--- src/rtl/io_uart_responder.sv ---
// io_uart_responder
//   IO-space responder for the core's memory-stage IO bus. It holds the LED
//   register and a UART transmit path. The transmit path is a byte FIFO
//   drained by an 8N1 serializer.
// Ports
//   clk_i          core clock, rising edge
//   reset_i        synchronous active-high reset
//   IO_memAddr_i   byte address; [22] selects IO space, [4:2] the register
//   IO_memWData_i  store data; only [7:0] is meaningful
//   IO_memWr_i     one-cycle store strobe
//   IO_memRData_o  combinational load data for the current address
//   leds_o         LED register
//   uart_tx_o      registered serial TX line, idle high
// Register map (index = addr[4:2])
//   0 LEDS   RW [7:0]
//   1 TXDATA W  [7:0] pushed into the TX FIFO; reads 0
//   2 STATUS R  {count[15:8], overflow[3], empty[2], full[1], busy[0]};
//            W  a 1 in bit 3 clears overflow
//   3-7      reads 0, writes ignored
module io_uart_responder #(
  parameter int unsigned CLK_FREQ_HZ = 50000000,
  parameter int unsigned BAUD        = 115200,
  parameter int unsigned FIFO_DEPTH  = 8
) (
  input  logic        clk_i,
  input  logic        reset_i,
  input  logic [31:0] IO_memAddr_i,
  input  logic [31:0] IO_memWData_i,
  input  logic        IO_memWr_i,
  output logic [31:0] IO_memRData_o,
  output logic [7:0]  leds_o,
  output logic        uart_tx_o
);

  localparam int unsigned DIV    = CLK_FREQ_HZ / BAUD;
  localparam int unsigned BAUD_W = $clog2(DIV);
  localparam int unsigned PTR_W  = (FIFO_DEPTH > 1) ? $clog2(FIFO_DEPTH) : 1;
  localparam int unsigned CNT_W  = $clog2(FIFO_DEPTH + 1);

  localparam logic [BAUD_W-1:0] BAUD_LOAD = BAUD_W'(DIV - 1);
  localparam logic [CNT_W-1:0]  DEPTH_CNT = CNT_W'(FIFO_DEPTH);

  localparam logic [2:0] REG_LEDS   = 3'd0;
  localparam logic [2:0] REG_TXDATA = 3'd1;
  localparam logic [2:0] REG_STATUS = 3'd2;

  typedef enum logic [1:0] {
    ST_IDLE,
    ST_START,
    ST_DATA,
    ST_STOP
  } state_t;

  // Address bits outside [22] and [4:2], and the upper store data, are don't-care.
  logic unused_bits;
  assign unused_bits = ^{IO_memAddr_i[31:23], IO_memAddr_i[21:5],
                         IO_memAddr_i[1:0], IO_memWData_i[31:8]};

  logic              io_sel;
  logic [2:0]        reg_idx;
  logic              wr_en;
  logic              wr_leds;
  logic              wr_txdata;
  logic              wr_status;

  logic [7:0]        fifo_mem [FIFO_DEPTH];
  logic [PTR_W-1:0]  wr_ptr;
  logic [PTR_W-1:0]  rd_ptr;
  logic [CNT_W-1:0]  fifo_count;
  logic              fifo_full;
  logic              fifo_empty;
  logic              push_ok;
  logic              push_drop;
  logic              pop;
  logic              overflow;

  state_t            state;
  logic [BAUD_W-1:0] baud_cnt;
  logic [7:0]        shift_reg;
  logic [2:0]        bit_idx;
  logic              busy;
  logic [31:0]       status_word;

  // Write decode; the strobe is only honoured inside IO space.
  assign io_sel    = IO_memAddr_i[22];
  assign reg_idx   = IO_memAddr_i[4:2];
  assign wr_en     = IO_memWr_i & io_sel;
  assign wr_leds   = wr_en & (reg_idx == REG_LEDS);
  assign wr_txdata = wr_en & (reg_idx == REG_TXDATA);
  assign wr_status = wr_en & (reg_idx == REG_STATUS);

  // FIFO flags come from the pre-edge count, so a full FIFO drops a push even if it also pops.
  assign fifo_full  = (fifo_count == DEPTH_CNT);
  assign fifo_empty = (fifo_count == '0);
  assign push_ok    = wr_txdata & ~fifo_full;
  assign push_drop  = wr_txdata & fifo_full;

  // The serializer takes a byte from IDLE, or at the last cycle of STOP for gapless frames.
  assign pop = ~fifo_empty &
               ((state == ST_IDLE) || ((state == ST_STOP) && (baud_cnt == '0)));

  assign busy        = ~fifo_empty | (state != ST_IDLE);
  assign status_word = {16'd0, 8'(fifo_count), 4'd0, overflow, fifo_empty, fifo_full, busy};

  // Combinational load data: no wait states.
  always_comb begin
    IO_memRData_o = '0;
    if (io_sel) begin
      case (reg_idx)
        REG_LEDS:   IO_memRData_o = {24'd0, leds_o};
        REG_STATUS: IO_memRData_o = status_word;
        default:    IO_memRData_o = '0;
      endcase
    end
  end

  // LED register.
  always_ff @(posedge clk_i) begin
    if (reset_i) begin
      leds_o <= '0;
    end else if (wr_leds) begin
      leds_o <= IO_memWData_i[7:0];
    end
  end

  // FIFO storage; contents are don't-care while the count says empty.
  always_ff @(posedge clk_i) begin
    if (push_ok) begin
      fifo_mem[wr_ptr] <= IO_memWData_i[7:0];
    end
  end

  // FIFO pointers, occupancy and the sticky overflow flag.
  always_ff @(posedge clk_i) begin
    if (reset_i) begin
      wr_ptr     <= '0;
      rd_ptr     <= '0;
      fifo_count <= '0;
      overflow   <= 1'b0;
    end else begin
      if (push_ok) begin
        wr_ptr <= wr_ptr + PTR_W'(1);
      end
      if (pop) begin
        rd_ptr <= rd_ptr + PTR_W'(1);
      end
      case ({push_ok, pop})
        2'b10:   fifo_count <= fifo_count + CNT_W'(1);
        2'b01:   fifo_count <= fifo_count - CNT_W'(1);
        default: fifo_count <= fifo_count;
      endcase
      // A drop in the same cycle as a clear keeps the flag set.
      if (push_drop) begin
        overflow <= 1'b1;
      end else if (wr_status && IO_memWData_i[3]) begin
        overflow <= 1'b0;
      end
    end
  end

  // 8N1 serializer. The line register follows the pre-edge state. This gives
  // the write-to-start-bit latency of two cycles and keeps each bit DIV cycles wide.
  always_ff @(posedge clk_i) begin
    if (reset_i) begin
      state     <= ST_IDLE;
      baud_cnt  <= '0;
      shift_reg <= '0;
      bit_idx   <= '0;
      uart_tx_o <= 1'b1;
    end else begin
      case (state)
        ST_IDLE: begin
          if (pop) begin
            shift_reg <= fifo_mem[rd_ptr];
            bit_idx   <= '0;
            baud_cnt  <= BAUD_LOAD;
            state     <= ST_START;
          end
        end
        ST_START: begin
          if (baud_cnt == '0) begin
            baud_cnt <= BAUD_LOAD;
            state    <= ST_DATA;
          end else begin
            baud_cnt <= baud_cnt - BAUD_W'(1);
          end
        end
        ST_DATA: begin
          if (baud_cnt == '0) begin
            shift_reg <= {1'b0, shift_reg[7:1]};
            bit_idx   <= bit_idx + 3'd1;
            baud_cnt  <= BAUD_LOAD;
            if (bit_idx == 3'd7) begin
              state <= ST_STOP;
            end
          end else begin
            baud_cnt <= baud_cnt - BAUD_W'(1);
          end
        end
        ST_STOP: begin
          if (baud_cnt == '0) begin
            if (pop) begin
              shift_reg <= fifo_mem[rd_ptr];
              bit_idx   <= '0;
              baud_cnt  <= BAUD_LOAD;
              state     <= ST_START;
            end else begin
              state <= ST_IDLE;
            end
          end else begin
            baud_cnt <= baud_cnt - BAUD_W'(1);
          end
        end
        default: state <= ST_IDLE;
      endcase

      case (state)
        ST_START: uart_tx_o <= 1'b0;
        ST_DATA:  uart_tx_o <= shift_reg[0];
        default:  uart_tx_o <= 1'b1;
      endcase
    end
  end

endmodule
--- config.mk ---
export PLATFORM = ihp-sg13g2
export DESIGN_NAME = io_uart_responder
export DESIGN_NICKNAME = d
export VERILOG_FILES = /design/src/rtl/io_uart_responder.sv
export SDC_FILE = /design/constraint.sdc
export NUM_CORES = 1
export LEC_CHECK = 0
export ABC_AREA = 1
export BUFFER_PORTS_ARGS = -buffer_cell sg13g2_buf_2
export CAP_MARGIN = 10
export CORE_MARGIN = 20
export CORE_UTILIZATION = 55
export CTS_BUF_LIST = sg13g2_buf_8 sg13g2_buf_16
export CTS_CLUSTER_SIZE = 7
export DETAILED_ROUTE_END_ITERATION = 6
export HOLD_SLACK_MARGIN = 0.05
export MAX_ROUTING_LAYER = Metal4
export PLACE_DENSITY = 0.81
export SLEW_MARGIN = 5
export SYNTH_ARGS = -nofsm -noshare
export SYNTH_HDL_FRONTEND = slang
export SYNTH_SLANG_ARGS = --single-unit
--- constraint.sdc ---
create_clock -name clk_i -period 2.3 [get_ports clk_i]
set_input_delay 0.46 -clock clk_i [delete_from_list [all_inputs] [get_ports clk_i]]
set_output_delay 0.46 -clock clk_i [all_outputs]
set_load 0.1 [all_outputs]
==> out/results.ini, run 1 <==
[worst_setup_path]
end_kind = output pin
arrival_ns = 1.50
start_kind = flip-flop
critPathSlowestCell = nor2_1
cp_cell_sequence = nor3_1 -> nand2_2 -> nor2_1 -> o21ai_1 -> buf_2
slowest_delay_ns = 0.27
required_ns = 1.84
path_class = flip-flop to output pin
crit_fanout = 6

[timing]
drv_fanout = 1
fin_tns_setup_ns = 0
skew_ns = 0.00605
finalCritPeriodShare_pct = 85.4
rsz0062_at_grt = no
setup_viol = 0
hold_viol = 0
whs_ns = 0.281
period_minus_slack_ns = 1.96
worst_slew_pin_slew_ns = 0.356
relSlewSlack_pct = 85.8
achievable-frequency_ghz = 0.509
slew_violations = 0

[floorplan]
die_w_um = 175
tapCellCount = 0
io_pins = 108
floorplan.rows = 34
die-area_um2 = 30600
core-area_um2 = 17300
die_h_um = 175
initial_core_util_pct = 57.9

[routing]
wire_per_inst_um = 20.8
via_per_inst = 5.55
drt_wl_total_um = 17500
num_vias = 4651
first_iter_violations = 216
drtPass1Iterations = 4
drc = 0
ant_nets = 0

[outcome]
status = finished, violations left
violations = fanout limit

[clock_tree]
clk_pin_slew_worst_paths_ns = 0.03
cts_tree = done
worstSkewPairLatency_ns = 0.29
cts.sinks = 109
postCtsHoldBufs = 0
cts-resized-gates = 0
cts-root-buf = buf_8
clock_tree.buffer_depth = 2
postCtsSetupBuffers = 0
cts-htree-levels = 4
cts_buffers = 17

[grt]
antenna_found_initial = 0
grt_pass1_vias = 4608
track_usage_pct = 10.8
gr-total-overflow = 0
grt_pass1_wl_um = 28300
grt_max_degree = 17

[layout]
top_regs = fifo_mem: 64 flops, baud_cnt: 9 flops
final_net_count = 904
syn_to_final_growth_pct = 18.2
drive_above_1_share_pct = 8.71
antenna_cells = 0
largest_register = fifo_mem
largest_register_ffs = 64

[logic_synthesis]
yosys_warnings = 1
yosysUniqueCellTypes = 30
synthMuxAreaShare_pct = 0
netlist_area_um2 = 9990
synth_simple_gate_area_share_pct = 17.3
synth-seq-cells = 109
postSynthCellCount = 671
synth_most_common_cell = o21ai_1
synth.largest_area_cell = dfrbpq_1
synthTopCellsByArea = dfrbpq_1 (53%), o21ai_1 (12%), nand2_1 (7.0%), a21oi_1 (7.0%), inv_1 (3.7%)
synthXorXnorAreaFrac_pct = 0.726
synth_comb_area_leader = compound AO/OA/AOI/OAI gates
synth.avg_cell_area_um2 = 14.9
synth_commonest_cells = o21ai_1 (129), dfrbpq_1 (109), nand2_1 (97)
synth.top_cell.area_share_pct = 53.4
synthFlopType = dfrbpq_1
ys_seq_area_share_pct = 53.4
synth_compound_area_share_pct = 19.2

[power_and_ir_drop]
ir_worst_vdd_mv = 19.4
totalPowerFinal_mw = 5.75
p_leak_nw = 405
power_per_cell_area_nw_per_um2 = 487

[placement]
post-dp-hpwl_um = 13600
place_congestion = 0.667
io_buffers = 35

[worst_hold_path]
hp-class = flip-flop to flip-flop

[flow_run]
cap_violations = 0

-- layout by cell type (no fill, tap or decap), types with 20 or more instances in the layout --
cell,instances
nand3_1,22
o21ai_1,129
tiehi,109
nand2b_1,20
dfrbpq_1,109
nor2_1,44
buf_1,40
tielo,20
a21oi_1,77
inv_1,71
buf_2,36
nand2_1,97
-- worst paths after layout --
check,depth (start not counted),endpoint,slack (ns),from
min reg2reg,2,bit_idx[1],0.28,bit_idx[1]
min,2,bit_idx[1],0.28,bit_idx[1]
max reg2reg,13,fifo_count[3],0.38,baud_cnt[0]
max,5,IO_memRData_o[0],0.34,fifo_count[0]
-- where the power goes --
part | switching (mW) | internal [mW] | total, mW
sequential | 0.109 | 2.86 | 2.97
clock | 0.516 | 1.04 | 1.56
combinational | 0.838 | 0.381 | 1.22
-- worst max-delay path: cells and delay by family, from the launching register on --
kind                   cells  cell delay [ns]
buffers and inverters      1             0.20
DFF                        1             0.24
and+or+nand+nor            3             0.67
AOI/OAI and AO/OA          1             0.10
-- layer usage --
| layer | part of all wire (%) | routed length [um] | vias up | track usage [%] |
|---|---|---|---|---|
| Metal5 | 0 | 0 | - | - |
| Metal4 | 3.9 | 679 | 0 | 0 |
| Metal3 | 44 | 7770 | 121 | 12.2 |
| Metal2 | 52 | 9020 | 2064 | 19.9 |
| Metal1 | - | - | 2466 | - |
-- kinds of logic (layout without fill, tap and decap cells) --
logic type                after synthesis  after routing
xor gates and xnor gates                5              5
buffers and inverters                 130            170
and+or+nand+nor                       215            215
DFF                                   109            109
other                                   2            129
AOI/OAI and AO/OA                     210            210
-- per-stage QoR --
step	cells	utilization, %	cell area (um^2)	worst slack, ns
finish	838	68.4	11800	0.335
global route	838	68.4	11800	0.146
CTS	838	68.4	11800	0.305
detailed placement	818	63.9	11000	0.411
global placement	818	63.9	11000	0.444
floorplan	798	-	10900	0.233
-- cell type report --
class | count | area (um^2)
Clock buffer | 17 | 749
Clock inverter | 3 | 16.3
Inverter | 74 | 428
Tie cell | 129 | 936
Multi-Input combinational cell | 430 | 3720
Sequential cell | 109 | 5340
Fill cell | 833 | 5460
Timing Repair Buffer | 76 | 617
(Power assumes the default switching activity.)
==> run 2: changes to the inputs <==
ABC_AREA = not set   (was 1)
CORE_MARGIN = 25   (was 20)
PLACE_DENSITY = 0.8   (was 0.81)
==> run 2 against run 1 <==
Synthesized cell count shrank 25%. Die area grew 13%. Largest power group unchanged. Critical path type is now input port to output pin. The flow still finishes with violations (fanout limit). Final area grew 0.58%.
==> out/results.ini, run 2 <==
[clock_tree]
cts-resized-gates = 0
worstSkewPairLatency_ns = 0.30
cts-htree-levels = 4
clock_tree.buffer_depth = 2
cts_tree = done
postCtsSetupBuffers = 0
clk_pin_slew_worst_paths_ns = 0.03
cts-root-buf = buf_8
postCtsHoldBufs = 0
cts_buffers = 17
cts.sinks = 109

[routing]
drtPass1Iterations = 4
via_per_inst = 5.81
ant_nets = 0
wire_per_inst_um = 26.7
num_vias = 3819
drc = 0
first_iter_violations = 189
drt_wl_total_um = 17600

[logic_synthesis]
yosysUniqueCellTypes = 37
netlist_area_um2 = 10100
synth_simple_gate_area_share_pct = 12.9
synthMuxAreaShare_pct = 21.6
synth-seq-cells = 109
synth.largest_area_cell = dfrbpq_1
synth.top_cell.area_share_pct = 52.7
synth_compound_area_share_pct = 6.25
synth_comb_area_leader = multiplexers
synth_most_common_cell = dfrbpq_1
synthXorXnorAreaFrac_pct = 0.430
synthTopCellsByArea = dfrbpq_1 (53%), mux2_1 (16%), mux4_1 (6.0%), nand2_1 (3.6%), buf_1 (3.2%)
synth.avg_cell_area_um2 = 20.2
ys_seq_area_share_pct = 52.7
synth_commonest_cells = dfrbpq_1 (109), mux2_1 (87), nand2_1 (50)
yosys_warnings = 1
postSynthCellCount = 501
synthFlopType = dfrbpq_1

[placement]
place_congestion = 0.605
post-dp-hpwl_um = 13300
preCtsSetupSlack_ns = 0.354
io_buffers = 35

[power_and_ir_drop]
p_leak_nw = 441
ir_worst_vdd_mv = 9.96
power_per_cell_area_nw_per_um2 = 496

[timing]
setup_slack_ns = 0.340
drv_fanout = 1
hold_viol = 0
rsz0062_at_grt = no
period_minus_slack_ns = 1.96
achievable-frequency_ghz = 0.510
setup_viol = 0
finalCritPeriodShare_pct = 85.2
worst_slew_pin_slew_ns = 0.417
fin_tns_setup_ns = 0
relSlewSlack_pct = 83.4
skew_ns = 0.00693
slew_violations = 0

[grt]
grt_pass1_vias = 4009
grt-busiest-layer = Metal2
grt_max_degree = 17
track_usage_pct = 9.84
gr-total-overflow = 0
grt_pass1_wl_um = 28000
antenna_found_initial = 0
gr-usage-metal4_pct = 0
metal2_usage_pct = 19.8
global_route.usage.metal3_pct = 9.76

[worst_hold_path]
hp-class = flip-flop to flip-flop

[worst_setup_path]
arrival_ns = 1.50
critPathSlowestCell = buf_2
slowest_delay_ns = 0.22
path_buf_inv = 4
end_kind = output pin
path_class = input port to output pin
crit_fanout = 8
worst_path_most_repeated_cell = buf_2
required_ns = 1.84
start_kind = input port
crit_family = buffers and inverters
cp_cell_sequence = buf_2 -> nand2b_1 -> nor3_1 -> buf_1 -> a22oi_1 -> inv_1 -> buf_2

[layout]
largest_register = fifo_mem
antenna_cells = 0
syn_to_final_growth_pct = 17.3
final_core_util_pct = 66.6
mostFrequentLayoutCells = dfrbpq_1 (109), tiehi (109), mux2_1 (87), nand2_1 (50), buf_1 (37)
largest_register_ffs = 64
top_regs = fifo_mem: 64 flops, baud_cnt: 9 flops
drive_above_1_share_pct = 9.89
final_net_count = 723

[floorplan]
tapCellCount = 0
die_w_um = 186
die-area_um2 = 34500
floorplan.rows = 35
io_pins = 108
die_h_um = 186
initial_core_util_pct = 56.8
core-area_um2 = 17800

[flow_run]
cap_violations = 0

[outcome]
status = finished, violations left
violations = fanout limit

## run 2: cell count changes in the layout (fill, tap and decap cells not counted), sizes merged, moves of 16 or more
| cell | previous run | this run |
|---|---|---|
| o21ai | 129 | 18 |
| mux2 | 0 | 87 |
| inv | 77 | 17 |
| nand2 | 101 | 50 |
| a21oi | 78 | 34 |
| nor2 | 52 | 22 |
| mux4 | 0 | 16 |
## run 2: cell type report
cell class | instances | area, um^2
Tie cell | 129 | 936
Sequential cell | 109 | 5340
Multi-Input combinational cell | 312 | 4170
Clock buffer | 17 | 749
Fill cell | 828 | 5960
Inverter | 14 | 76.2
Clock inverter | 3 | 16.3
Timing Repair Buffer | 73 | 595
## run 2: final timing paths
| path | from | to | slack [ns] | cells past startpoint |
|---|---|---|---|---|
| max reg2reg | fifo_count[3] | fifo_mem[3][5] | 0.62 | 6 |
| min reg2reg | shift_reg[2] | shift_reg[2] | 0.30 | 2 |
| min | shift_reg[2] | shift_reg[2] | 0.30 | 2 |
| max | IO_memAddr_i[4] | IO_memRData_o[1] | 0.34 | 7 |
## run 2: through the flow
stage | area (um^2) | hold WS, ns | total power [mW] | instances
detailed placement | 11100 | 0.291 | 4.30 | 637
global route | 11900 | 0.312 | 6.11 | 657
finish | 11900 | 0.297 | 5.89 | 657
floorplan | 11000 | 0.273 | 4.10 | 628
global placement | 11100 | 0.284 | 4.26 | 637
CTS | 11900 | 0.300 | 5.90 | 657
## run 2: worst min-delay path: cells and delay by family, from the launching register on
family | cells | cell delay [ns]
AND/OR/NAND/NOR | 1 | 0.03
AO/OA/AOI/OAI | 1 | 0.05
flip-flops | 1 | 0.18
## run 2: kinds of logic after synthesis
family | after synthesis
AND/OR/NAND/NOR | 141
multiplexers | 103
flip-flops | 109
other | 2
buffers and inverters | 78
AO/OA/AOI/OAI | 65
XOR/XNOR | 3
## run 2: power breakdown
| part | total, mW | internal [mW] | switching, mW |
|---|---|---|---|
| clock | 1.58 | 1.04 | 0.531 |
| sequential | 3.05 | 2.89 | 0.154 |
| combinational | 1.27 | 0.586 | 0.680 |
## run 2: metal layers
layer,up-vias,wire length (um)
Metal1,2019,-
Metal2,1717,10500
Metal3,83,6720
Metal4,0,318
Metal5,-,0
==> run 3: changes to the inputs <==
CORE_UTILIZATION = 51   (was 55)
PLACE_DENSITY = 0.78   (was 0.8)
clock period = 1.6 ns   (was 2.3 ns; I/O delays follow)
==> run 3 against run 2 <==
The run still ends with fanout limit unresolved. Setup slack worse by 0.27 ns. Register-to-register slack worse by 0.46 ns. Final area is 1.7% higher. Clock power is 44% higher. Non-clock buffer count is 12 higher. Worst hold slack worse by 0.098 ns. Routed wire length hardly changed. Critical path type unchanged. Largest cell class unchanged. Largest power group unchanged. Highest routed layer unchanged.
==> out/results.ini, run 3 (synthesis gave the netlist of run 2 again) <==
[outcome]
status = finished, violations left
violations = fanout limit

[timing]
relSlewSlack_pct = 88.3
setup_viol = 0
period_minus_slack_ns = 1.53
skew_ns = 0.00826
rsz0062_at_grt = no
achievable-frequency_ghz = 0.655
finalCritPeriodShare_pct = 95.4
worst_slew_pin_slew_ns = 0.292
hold_viol = 0
slew_violations = 0
drv_fanout = 1
fin_tns_setup_ns = 0

[layout]
register_area_um2 = 5340
final_core_util_pct = 63.4
syn_to_final_growth_pct = 19.3
final_net_count = 735
n_fill_cell = 897
largest_register_ffs = 64
antenna_cells = 0
multi_input_area_um2 = 4170
fin_cells = 669
top_regs = fifo_mem: 64 flops, baud_cnt: 9 flops
largest_register = fifo_mem
mostFrequentLayoutCells = dfrbpq_1 (109), tiehi (109), mux2_1 (87), nand2_1 (50), buf_1 (40)
drive_above_1_share_pct = 11.2

[floorplan]
initial_core_util_pct = 53.1
die-area_um2 = 36500
die_h_um = 191
io_pins = 108
tapCellCount = 0
core-area_um2 = 19100
floorplan.rows = 36
die_w_um = 191

[worst_setup_path]
slowest_delay_ns = 0.21
arrival_ns = 1.21
path_class = input port to output pin
worst_path_most_repeated_cell = buf_2
path_buf_inv = 4
end_kind = output pin
critPathSlowestCell = buf_2
start_kind = input port
cp_cell_sequence = buf_2 -> nand2b_1 -> nor3_1 -> buf_2 -> a22oi_1 -> inv_1 -> buf_2
crit_family = buffers and inverters
required_ns = 1.28
crit_fanout = 8

[routing]
drt_wl_total_um = 17600
ant_nets = 0
first_iter_violations = 277
num_vias = 3835
drc = 0
wire_per_inst_um = 26.3
via_per_inst = 5.73
drtPass1Iterations = 4

[worst_hold_path]
hp-class = input port to flip-flop

[flow_run]
cap_violations = 0

[grt]
track_usage_pct = 9.22
grt_max_degree = 17
antenna_found_initial = 0
grt_pass1_vias = 3996
grt_pass1_wl_um = 28000
gr-total-overflow = 0

[clock_tree]
cts-root-buf = buf_8
worstSkewPairLatency_ns = 0.30
cts_tree = done
clk_pin_slew_worst_paths_ns = 0.03
cts.sinks = 109
clock_tree.buffer_depth = 2
cts-htree-levels = 4
cts_buffers = 17

[placement]
io_buffers = 35
dp.cells = 644
post-dp-hpwl_um = 13600
place_congestion = 0.605

[power_and_ir_drop]
ir_worst_vdd_mv = 22.6
totalPowerFinal_mw = 8.49
power_per_cell_area_nw_per_um2 = 703
p_leak_nw = 517

==> run 3: cell count changes in the layout (fill, tap and decap cells not counted), sizes merged <==
| cell | change |
|---|---|
| buf | +12 |
==> run 3: routing by layer <==
layer	GRT usage (%)	up-vias	routed length, um
Metal1	-	2042	-
Metal2	18.5	1724	10500
Metal4	0	0	323
Metal3	9.22	69	6770
Metal5	-	-	0
==> run 3: where the power goes <==
| group | switching (mW) | internal (mW) | total [mW] |
|---|---|---|---|
| clock | 0.766 | 1.50 | 2.27 |
| combinational | 0.993 | 0.871 | 1.86 |
| sequential | 0.204 | 4.16 | 4.36 |
| total | 1.96 | 6.53 | 8.49 |
==> run 3: worst reg2reg max path, stage delays in order, from the launching register on <==
cell,delay (ns)
dfrbpq_1,0.22
inv_1,0.08
nor4_2,0.05
buf_2,0.11
nand2b_2,0.16
nor4_1,0.25
buf_1,0.25
mux2_1,0.20
==> run 3: repair_timing <==
| item | CTS | global route |
|---|---|---|
| setup endpoints to repair | 0 | 2 |
| setup buffers | 0 | 5 |
| hold buffers | 0 | 0 |
| resized for setup | 0 | 2 |
==> run 3: layout make-up <==
class                   count  share of cell area (%)
clock inverters             3                   0.135
repair buffers             85                    6.60
clock buffers              17                    6.20
tie cells                 129                    7.75
inverters                  14                   0.630
multi-input cells         312                    34.5
flip-flops and latches    109                    44.2
==> run 3: path summary, 6_finish.rpt <==
kind | startpoint | end | slack, ns | cells past startpoint
worst max-delay path | IO_memAddr_i[4] | IO_memRData_o[3] | 0.07 | 7
worst min-delay path | IO_memWData_i[6] | leds_o[6] | 0.20 | 3
worst max register to register | fifo_count[3] | fifo_mem[1][6] | 0.16 | 7
worst min register to register | shift_reg[1] | shift_reg[1] | 0.29 | 2
==> run 3: per-stage QoR <==
step	worst slack [ns]	hold WS, ns	instance area, um^2
after floorplan	0.144	0.273	11000
after global placement	0.0715	0.284	11300
after detailed placement	0.0288	0.291	11300
after CTS	0.00421	0.193	12000
after global routing	0.000415	0.176	12100
final	0.0731	0.199	12100
